File: config.mk
export PLATFORM = ihp-sg13g2
export DESIGN_NAME = spi_slave_rx
export DESIGN_NICKNAME = d
export VERILOG_FILES = /design/src/rtl/spi_pkg.sv /design/src/rtl/bit_sync.sv /design/src/rtl/spi_slave_rx.sv
export SDC_FILE = /design/constraint.sdc
export NUM_CORES = 1
export LEC_CHECK = 0
export BUFFER_PORTS_ARGS = -buffer_cell sg13g2_buf_4
export CAP_MARGIN = 20
export CORE_MARGIN = 22
export CORE_UTILIZATION = 50
export CTS_CLUSTER_SIZE = 7
export DETAILED_ROUTE_END_ITERATION = 10
export GPL_TIMING_DRIVEN = 0
export PLACE_DENSITY = 0.81
export SETUP_SLACK_MARGIN = 0.3
export SYNTH_ARGS = -nofsm -noshare
export SYNTH_HDL_FRONTEND = slang
export SYNTH_SLANG_ARGS = --single-unit
File: constraint.sdc
create_clock -name mclk -period 2.6 [get_ports mclk]
set_input_delay 0.39 -clock mclk [delete_from_list [all_inputs] [get_ports mclk]]
set_output_delay 0.39 -clock mclk [all_outputs]
set_load 0.005 [all_outputs]
File: src/rtl/spi_pkg.sv
// Shared SPI definitions for the DAC driver and the slave receiver.
package spi_pkg;

  typedef enum logic [1:0] {
    WAIT_HIGH,
    IDLE,
    RECV,
    END
  } rx_state_e;

  localparam int SPI_DATA_WIDTH                = 16;
  localparam int MCLK_CYCLES_PER_SPI_CLK_CYCLE = 8;

endpackage

File: src/rtl/bit_sync.sv
// Multi-stage flop synchronizer for one asynchronous input bit, with a
// configurable reset level.
module bit_sync #(
  parameter int   STAGES  = 2,
  parameter logic RST_VAL = 1'b0
) (
  input  logic mclk,
  input  logic rst,
  input  logic d,
  output logic q
);

  logic [STAGES-1:0] sync_reg;

  always_ff @(posedge mclk) begin
    if (rst) begin
      sync_reg <= {STAGES{RST_VAL}};
    end else begin
      sync_reg <= {sync_reg[STAGES-2:0], d};
    end
  end

  assign q = sync_reg[STAGES-1];

endmodule

File: src/rtl/spi_slave_rx.sv
// SPI slave receiver: captures MSB-first frames framed by cs_n and presents
// each complete frame as one AXI-stream word.
module spi_slave_rx
  import spi_pkg::*;
#(
  parameter int DATA_WIDTH  = SPI_DATA_WIDTH,
  parameter int SYNC_STAGES = 2
) (
  input  logic                  mclk,
  input  logic                  rst,
  input  logic                  cs_n,
  input  logic                  sclk,
  input  logic                  mosi,
  output logic                  m_axis_valid,
  output logic [DATA_WIDTH-1:0] m_axis_data,
  input  logic                  s_axis_ready,
  output logic                  frame_err,
  output logic                  overflow,
  output logic [15:0]           frame_cnt
);

  localparam int CNT_W   = $clog2(DATA_WIDTH + 2);
  localparam int FLUSH_W = $clog2(SYNC_STAGES + 1);
  localparam logic [CNT_W-1:0]   CNT_FULL   = CNT_W'(DATA_WIDTH);
  localparam logic [CNT_W-1:0]   CNT_SAT    = CNT_W'(DATA_WIDTH + 1);
  localparam logic [FLUSH_W-1:0] FLUSH_DONE = FLUSH_W'(SYNC_STAGES);
  // Idle levels per input, bit order {mosi, sclk, cs_n}.
  localparam logic [2:0] SYNC_RST = 3'b011;

  logic [2:0] raw_in;
  logic [2:0] sync_out;
  logic       cs_s, sclk_s, mosi_s;

  assign raw_in = {mosi, sclk, cs_n};

  generate
    for (genvar gi = 0; gi < 3; gi++) begin : g_sync
      bit_sync #(
        .STAGES  (SYNC_STAGES),
        .RST_VAL (SYNC_RST[gi])
      ) u_bit_sync (
        .mclk (mclk),
        .rst  (rst),
        .d    (raw_in[gi]),
        .q    (sync_out[gi])
      );
    end
  endgenerate

  assign cs_s   = sync_out[0];
  assign sclk_s = sync_out[1];
  assign mosi_s = sync_out[2];

  logic cs_d_reg, sclk_d_reg;
  logic sclk_rise, cs_fall, cs_rise;

  assign sclk_rise = sclk_s & ~sclk_d_reg & ~cs_s;
  assign cs_fall   = ~cs_s & cs_d_reg;
  assign cs_rise   = cs_s & ~cs_d_reg;

  rx_state_e             state_reg, state_next;
  logic [DATA_WIDTH-1:0] shift_reg, shift_next;
  logic [CNT_W-1:0]      cnt_reg, cnt_next;
  logic [FLUSH_W-1:0]    flush_reg, flush_next;
  logic                  valid_reg, valid_next;
  logic [DATA_WIDTH-1:0] data_reg, data_next;
  logic [15:0]           frame_cnt_reg, frame_cnt_next;
  logic                  frame_err_reg, frame_err_next;
  logic                  overflow_reg, overflow_next;

  always_ff @(posedge mclk) begin
    if (rst) begin
      cs_d_reg      <= 1'b1;
      sclk_d_reg    <= 1'b1;
      state_reg     <= WAIT_HIGH;
      shift_reg     <= '0;
      cnt_reg       <= '0;
      flush_reg     <= '0;
      valid_reg     <= 1'b0;
      data_reg      <= '0;
      frame_cnt_reg <= '0;
      frame_err_reg <= 1'b0;
      overflow_reg  <= 1'b0;
    end else begin
      cs_d_reg      <= cs_s;
      sclk_d_reg    <= sclk_s;
      state_reg     <= state_next;
      shift_reg     <= shift_next;
      cnt_reg       <= cnt_next;
      flush_reg     <= flush_next;
      valid_reg     <= valid_next;
      data_reg      <= data_next;
      frame_cnt_reg <= frame_cnt_next;
      frame_err_reg <= frame_err_next;
      overflow_reg  <= overflow_next;
    end
  end

  always_comb begin
    state_next     = state_reg;
    shift_next     = shift_reg;
    cnt_next       = cnt_reg;
    flush_next     = flush_reg;
    valid_next     = valid_reg & ~s_axis_ready;
    data_next      = data_reg;
    frame_cnt_next = frame_cnt_reg;
    frame_err_next = 1'b0;
    overflow_next  = 1'b0;
    case (state_reg)
      // The synchronizers restart at idle levels, so cs_s only reflects the
      // pin once they have refilled; judge cs_s only after that.
      WAIT_HIGH: begin
        if (flush_reg != FLUSH_DONE) begin
          flush_next = flush_reg + FLUSH_W'(1);
        end else if (cs_s) begin
          state_next = IDLE;
        end
      end
      IDLE: begin
        if (cs_fall) begin
          shift_next = '0;
          cnt_next   = '0;
          state_next = RECV;
        end
      end
      RECV: begin
        if (cs_rise) begin
          state_next = END;
        end else if (sclk_rise) begin
          shift_next = {shift_reg[DATA_WIDTH-2:0], mosi_s};
          if (cnt_reg != CNT_SAT) begin
            cnt_next = cnt_reg + CNT_W'(1);
          end
        end
      end
      END: begin
        state_next = IDLE;
        if (cnt_reg == CNT_FULL) begin
          if (!valid_reg || s_axis_ready) begin
            data_next      = shift_reg;
            valid_next     = 1'b1;
            frame_cnt_next = frame_cnt_reg + 16'd1;
          end else begin
            overflow_next = 1'b1;
          end
        end else begin
          frame_err_next = 1'b1;
        end
      end
      default: state_next = WAIT_HIGH;
    endcase
  end

  assign m_axis_valid = valid_reg;
  assign m_axis_data  = data_reg;
  assign frame_cnt    = frame_cnt_reg;
  assign frame_err    = frame_err_reg;
  assign overflow     = overflow_reg;

endmodule
==> impl_metrics.json, run 1 <==
{
  "regArea_sq_um": 3331,
  "drt-initial-drc-count": 188,
  "violations": "max-fanout violations",
  "die_area_sq_um": 24220,
  "cts_made_buffers": 17,
  "fin_crit_ns": 1.544,
  "drive_gt1_frac": 0.1336,
  "core_area_sq_um": 12210,
  "cts-resized-gates": 0,
  "drt_wl_total_mm": 11.53,
  "cts_tree": "done",
  "fin_tns_setup_ns": 0,
  "grt_pass1_vias": 2831,
  "cts-htree-levels": 4,
  "clock-sinks": 68,
  "instances_no_fill": 509,
  "maxCapViolations": 0,
  "fillers": 629,
  "status": "finished, violations left",
  "die_y_microns": 155.6,
  "avgRoutedWirePerCell_microns": 22.66,
  "firstDrtPassIters": 4,
  "start_util": 0.5104,
  "synth.avg_cell_area_sq_um": 17.50,
  "rsz0062_at_grt": "no",
  "dpl_cell_area_sq_um": 7414,
  "syn_area_sq_um": 6231,
  "grt_max_degree": 17,
  "synth_cell_types": 32,
  "dp_slack_ns": 1.089,
  "clock_path_buffers": 2,
  "slew_headroom": 0.8830,
  "timing.fmax_mhz": 647.6,
  "nNetsFinal": 505,
  "finish.utilization": 0.6448,
  "finClkSkew_ns": 0.006396,
  "synth-seq-cells": 68,
  "hold_buffers": 0,
  "crit_type": "reg -> reg",
  "crit_path_max_fanout": 8,
  "drv_fanout": 1,
  "grt_pass1_wl_mm": 18.32,
  "setup_ws_ns": 1.056,
  "timing.hold.ws_ns": 0.1994,
  "ios": 41,
  "vias": 2830,
  "die_w_microns": 155.6,
  "tightest_slew_ns": 0.2935,
  "globalplace.congestion": 0.5074,
  "hpwl_mm": 8.884,
  "grt.total_usage": 0.06819,
  "row_count": 29,
  "path_clk_slew_ns": 0.03,
  "diodes": 0,
  "vias_per_cell": 5.560,
  "critPathArrivalTime_ns": 1.76,
  "p_leak_nw": 313.9,
  "port_buffers": 39,
  "insertion_delay_ns": 0.34,
  "final_max_slew_viol_count": 0,
  "holdCritPathClass": "in -> reg",
  "post-cts-setup-buffer-count": 0,
  "power_mw": 2.407,
  "yosysSeqAreaShare": 0.5347,
  "nWellTaps": 0,
  "multiInputGateArea_sq_um": 2584,
  "ant_nets": 0,
  "fin_area_sq_um": 7871,
  "ir_drop_v": 0.003429,
  "grt.overflow.total": 0,
  "dp_cells": 480,
  "end_kind": "register",
  "powerDensity_nw_per_um2": 305.9,
  "synth_cells": 356,
  "worstPathRequired_ns": 2.81,
  "hold_violations": 0,
  "antenna_found_initial": 0,
  "syn_to_final_growth_pct": 26.33,
  "root_buffer": "buf_4",
  "post-route-drc-count": 0,
  "final-setup-viol-count": 0,
  "worst_setup_path_start_kind": "register",
  "fin_crit_sh": 0.5939,
  "synth_warnings": 1
}
logic make-up (layout without fill, tap and decap cells):
family                 count (synthesis)  in the layout  share of synthesized area
AO/OA/AOI/OAI                         51             51                    0.07746
other                                  1             68                   0.001165
XOR/XNOR                               2              2                   0.004659
AND/OR/NAND/NOR                      177            177                     0.2656
multiplexers                          23             23                    0.06698
buffers and inverters                 34            120                    0.04951
flip-flops                            68             68                     0.5347
power by group:
group	internal [mW]	total [mW]	switching (mW)
sequential	1.44	1.45	0.0114
clock	0.478	0.779	0.301
combinational	0.0880	0.180	0.0916
total	2.00	2.41	0.404
layout by cell type (no fill, tap or decap), types with 3 or more instances in the layout:
cell,instances
a21oi_1,31
and2_1,17
and3_1,3
and4_1,3
buf_1,32
buf_4,44
buf_8,19
dfrbpq_1,68
inv_1,23
mux2_1,23
nand2_1,42
nand2b_1,9
nand3_1,12
nand3b_1,5
nand4_1,9
nor2_1,12
nor2b_1,31
nor3_1,7
nor4_1,7
o21ai_1,15
or2_1,7
or3_1,5
or4_1,5
tiehi,68
Yosys cell counts:
library cell | number | area (sq um)
a21oi_1 | 31 | 281.2
buf_8 | 3 | 70.76
o21ai_1 | 15 | 136.1
buf_4 | 4 | 58.06
nor2_1 | 12 | 87.09
buf_2 | 2 | 18.14
nand4_1 | 9 | 97.98
inv_1 | 11 | 59.88
nor2b_1 | 31 | 281.2
nand3_1 | 12 | 108.9
nor2_2 | 1 | 10.89
nand2_1 | 42 | 304.8
nand3b_1 | 5 | 63.50
or3_1 | 5 | 63.50
buf_1 | 14 | 101.6
xnor2_1 | 1 | 14.52
or2_1 | 7 | 63.50
mux2_1 | 23 | 417.3
xor2_1 | 1 | 14.52
a22oi_1 | 1 | 10.85
and2_1 | 17 | 154.2
and3_1 | 3 | 38.10
nor3_1 | 7 | 63.50
a221oi_1 | 2 | 29.03
dfrbpq_1 | 68 | 3331
and4_1 | 3 | 43.55
nor4_2 | 2 | 43.55
or4_1 | 5 | 72.58
a21o_1 | 2 | 25.40
nand2b_1 | 9 | 81.65
nor4_1 | 7 | 76.20
tiehi | 1 | 7.258
critical path: stages (launching register included):
cell	delay [ns]
dfrbpq_1	0.19
buf_4	0.10
buf_1	0.14
nand2b_1	0.14
o21ai_1	0.11
nand3_1	0.13
buf_4	0.14
buf_4	0.09
buf_1	0.19
mux2_1	0.19
final timing paths:
path,from,endpoint,slack (ns),cells after the start
min,mosi,g_sync[2].u_bit_sync.sync_reg[0]$_SDFF_PP0_,0.20,2
max,state_reg[1]$_SDFFE_PP0P_,shift_reg[13]$_SDFFE_PP0P_,1.06,9
min reg2reg,g_sync[2].u_bit_sync.sync_reg[0]$_SDFF_PP0_,g_sync[2].u_bit_sync.sync_reg[1]$_SDFF_PP0_,0.27,1
max reg2reg,state_reg[1]$_SDFFE_PP0P_,shift_reg[13]$_SDFFE_PP0P_,1.06,9
metal layers:
metal	GRT usage	vias to the layer above	wire, microns
Metal5	0	-	0
Metal3	0.09753	99	4736
Metal2	0.1811	1225	6343
Metal1	-	1506	-
Metal4	0.005163	0	453
layout make-up:
cell class / count / area share
buffer: 23 / 0.03158
clock buffer: 17 / 0.04979
clock inverter: 12 / 0.008299
inverter: 11 / 0.007607
multi-input combinational: 253 / 0.3283
sequential: 68 / 0.4232
tie: 68 / 0.06270
timing repair buffer: 57 / 0.08852
Note: power is estimated with default switching activity, not from simulation.
==> run 2, diff against run 1 <==
Clock period 2.6 ns to 1.47 ns, I/O delays scaled along.
==> impl_metrics.json, run 2 (same netlist as run 1, synthesis figures left out) <==
{
  "die_area_sq_um": 24220,
  "violations": "max-fanout violations",
  "p_seq_frac": 0.589,
  "path_clk_slew_ns": 0.03,
  "drt-initial-drc-count": 247,
  "post-route-drc-count": 0,
  "switchingPower_mw": 0.7308,
  "vias_per_cell": 5.736,
  "root_buffer": "buf_4",
  "diodes": 0,
  "finish.utilization": 0.7273,
  "fin_area_sq_um": 8878,
  "fin_crit_ns": 1.316,
  "port_buffers": 39,
  "switching_share": 0.1679,
  "holdCritPathClass": "in -> reg",
  "nNetsFinal": 545,
  "power_mw": 4.351,
  "cts_made_buffers": 17,
  "start_util": 0.5104,
  "fillers": 510,
  "maxCapViolations": 0,
  "die_w_microns": 155.6,
  "die_y_microns": 155.6,
  "crit_path_max_fanout": 6,
  "avgRoutedWirePerCell_microns": 24.00,
  "ios": 41,
  "firstDrtPassIters": 4,
  "grt.total_usage": 0.07491,
  "core_area_sq_um": 12210,
  "rsz0062_at_grt": "yes",
  "intPower_mw": 3.620,
  "path_cells": "buf_8 -> nand3b_1 -> buf_1 -> or3_1 -> buf_8 -> buf_16 -> buf_16 -> buf_8 -> nor3_2 -> mux2_1",
  "antenna_found_initial": 0,
  "worstPathRequired_ns": 1.69,
  "drt_wl_total_mm": 13.18,
  "nWellTaps": 0,
  "max_stage_delay_ns": 0.19,
  "final_cell_mix": "68 x tiehi, 61 x dfrbpq_1, 46 x buf_4",
  "end_kind": "register",
  "fin_crit_sh": 0.8953,
  "final_max_slew_viol_count": 0,
  "ir_drop_v": 0.005882,
  "globalplace.congestion": 0.5065,
  "tightest_slew_ns": 0.2760,
  "grt_max_degree": 17,
  "insertion_delay_ns": 0.34,
  "critPathArrivalTime_ns": 1.53,
  "dpl_cell_area_sq_um": 7414,
  "grt_pass1_wl_mm": 20.04,
  "cts_tree": "done",
  "mostFrequentLayoutCell": "tiehi",
  "hpwl_mm": 8.732,
  "row_count": 29,
  "clock_path_buffers": 2,
  "grt_pass1_vias": 3056,
  "crit_type": "reg -> reg",
  "final-setup-viol-count": 0,
  "cts-htree-levels": 4,
  "ant_nets": 0,
  "drv_fanout": 1,
  "clock-sinks": 68,
  "timing.hold.ws_ns": 0.03447,
  "timing.fmax_mhz": 759.9,
  "hold_buffers": 0,
  "status": "finished, violations left",
  "crit_path_frequent_cell": "buf_8",
  "clock_power_share": 0.316,
  "powerDensity_nw_per_um2": 490.1,
  "vias": 3149,
  "finClkSkew_ns": 0.005876,
  "crit_slowest_cell": "dfrbpq_1",
  "fin_tns_setup_ns": 0,
  "grt.overflow.total": 0,
  "drive_gt1_frac": 0.2550,
  "worst_setup_path_start_kind": "register",
  "p_leak_nw": 282.6,
  "p_comb_frac": 0.095,
  "slew_headroom": 0.8899,
  "hold_violations": 0,
  "syn_to_final_growth_pct": 42.49
}
## run 2: changes by cell type in the layout (fill, tap and decap cells not counted), moves of 2 or more
| cell | previous run | this run |
|---|---|---|
| nand2_2 | 0 | 16 |
| buf_1 | 32 | 39 |
| buf_4 | 44 | 46 |
| buf_8 | 19 | 31 |
| a21oi_2 | 0 | 10 |
| dfrbpq_2 | 0 | 7 |
| nor4_2 | 2 | 6 |
| buf_2 | 2 | 13 |
| nand2_1 | 42 | 26 |
| buf_16 | 0 | 8 |
| nor4_1 | 7 | 3 |
| a21oi_1 | 31 | 21 |
| dfrbpq_1 | 68 | 61 |
## run 2: worst max-delay path, delay by kind of cell, from the launching register on
kind / cells / cell delay [ns]
muxes: 1 / 0.18
DFF: 1 / 0.19
and+or+nand+nor: 3 / 0.35
buffers and inverters: 6 / 0.46
## run 2: routing by layer
metal / GRT usage / vias up / wire length (microns) / share of wire
Metal5: 0 / - / 36 / 0.0027
Metal4: 0.002868 / 2 / 918 / 0.070
Metal3: 0.1047 / 149 / 5251 / 0.40
Metal2: 0.2050 / 1401 / 6970 / 0.53
Metal1: - / 1597 / - / -
## run 2: path summary, 6_finish.rpt
check	cells past startpoint	end	slack (ns)	start
min	2	g_sync[2].u_bit_sync.sync_reg[0]$_SDFF_PP0_	0.03	mosi
max	10	frame_cnt[8]$_SDFFE_PP0P_	0.15	state_reg[0]$_SDFFE_PP0P_
min reg2reg	1	g_sync[2].u_bit_sync.sync_reg[1]$_SDFF_PP0_	0.26	g_sync[2].u_bit_sync.sync_reg[0]$_SDFF_PP0_
max reg2reg	10	frame_cnt[8]$_SDFFE_PP0P_	0.15	state_reg[0]$_SDFFE_PP0P_
## run 2: what timing repair did
action                     in CTS  in global routing
gates cloned                    0                  0
setup buffers                  28                 12
resized for setup              79                 28
pin swaps                      35                 15
setup endpoints to repair      48                 51
## run 2: final cells by class
class	count	area [sq um]	share of cell area
Multi-Input combinational cell	253	2752	0.3100
Tie cell	68	493.5	0.05559
Timing Repair Buffer	97	1363	0.1535
Buffer	23	408.2	0.04598
Clock inverter	12	65.32	0.007357
Clock buffer	17	391.9	0.04414
Inverter	11	59.88	0.006744
Sequential cell	68	3344	0.3767
## run 2: through the flow
| step | setup WS [ns] | cells |
|---|---|---|
| floorplan | 0.3222 | 423 |
| global placement | 0.2249 | 462 |
| detailed placement | -0.04078 | 480 |
| CTS | 0.2002 | 537 |
| global route | 0.1084 | 549 |
| finish | 0.1540 | 549 |
## run 2: power by group through the flow
stage / sequential, mW / combinational (mW) / clock, mW
global route: 2.57 / 0.445 / 1.48
CTS: 2.56 / 0.342 / 1.40
finish: 2.56 / 0.413 / 1.37
detailed placement: 2.59 / 0.310 / 0
global placement: 2.59 / 0.290 / 0
floorplan: 2.58 / 0.245 / 0
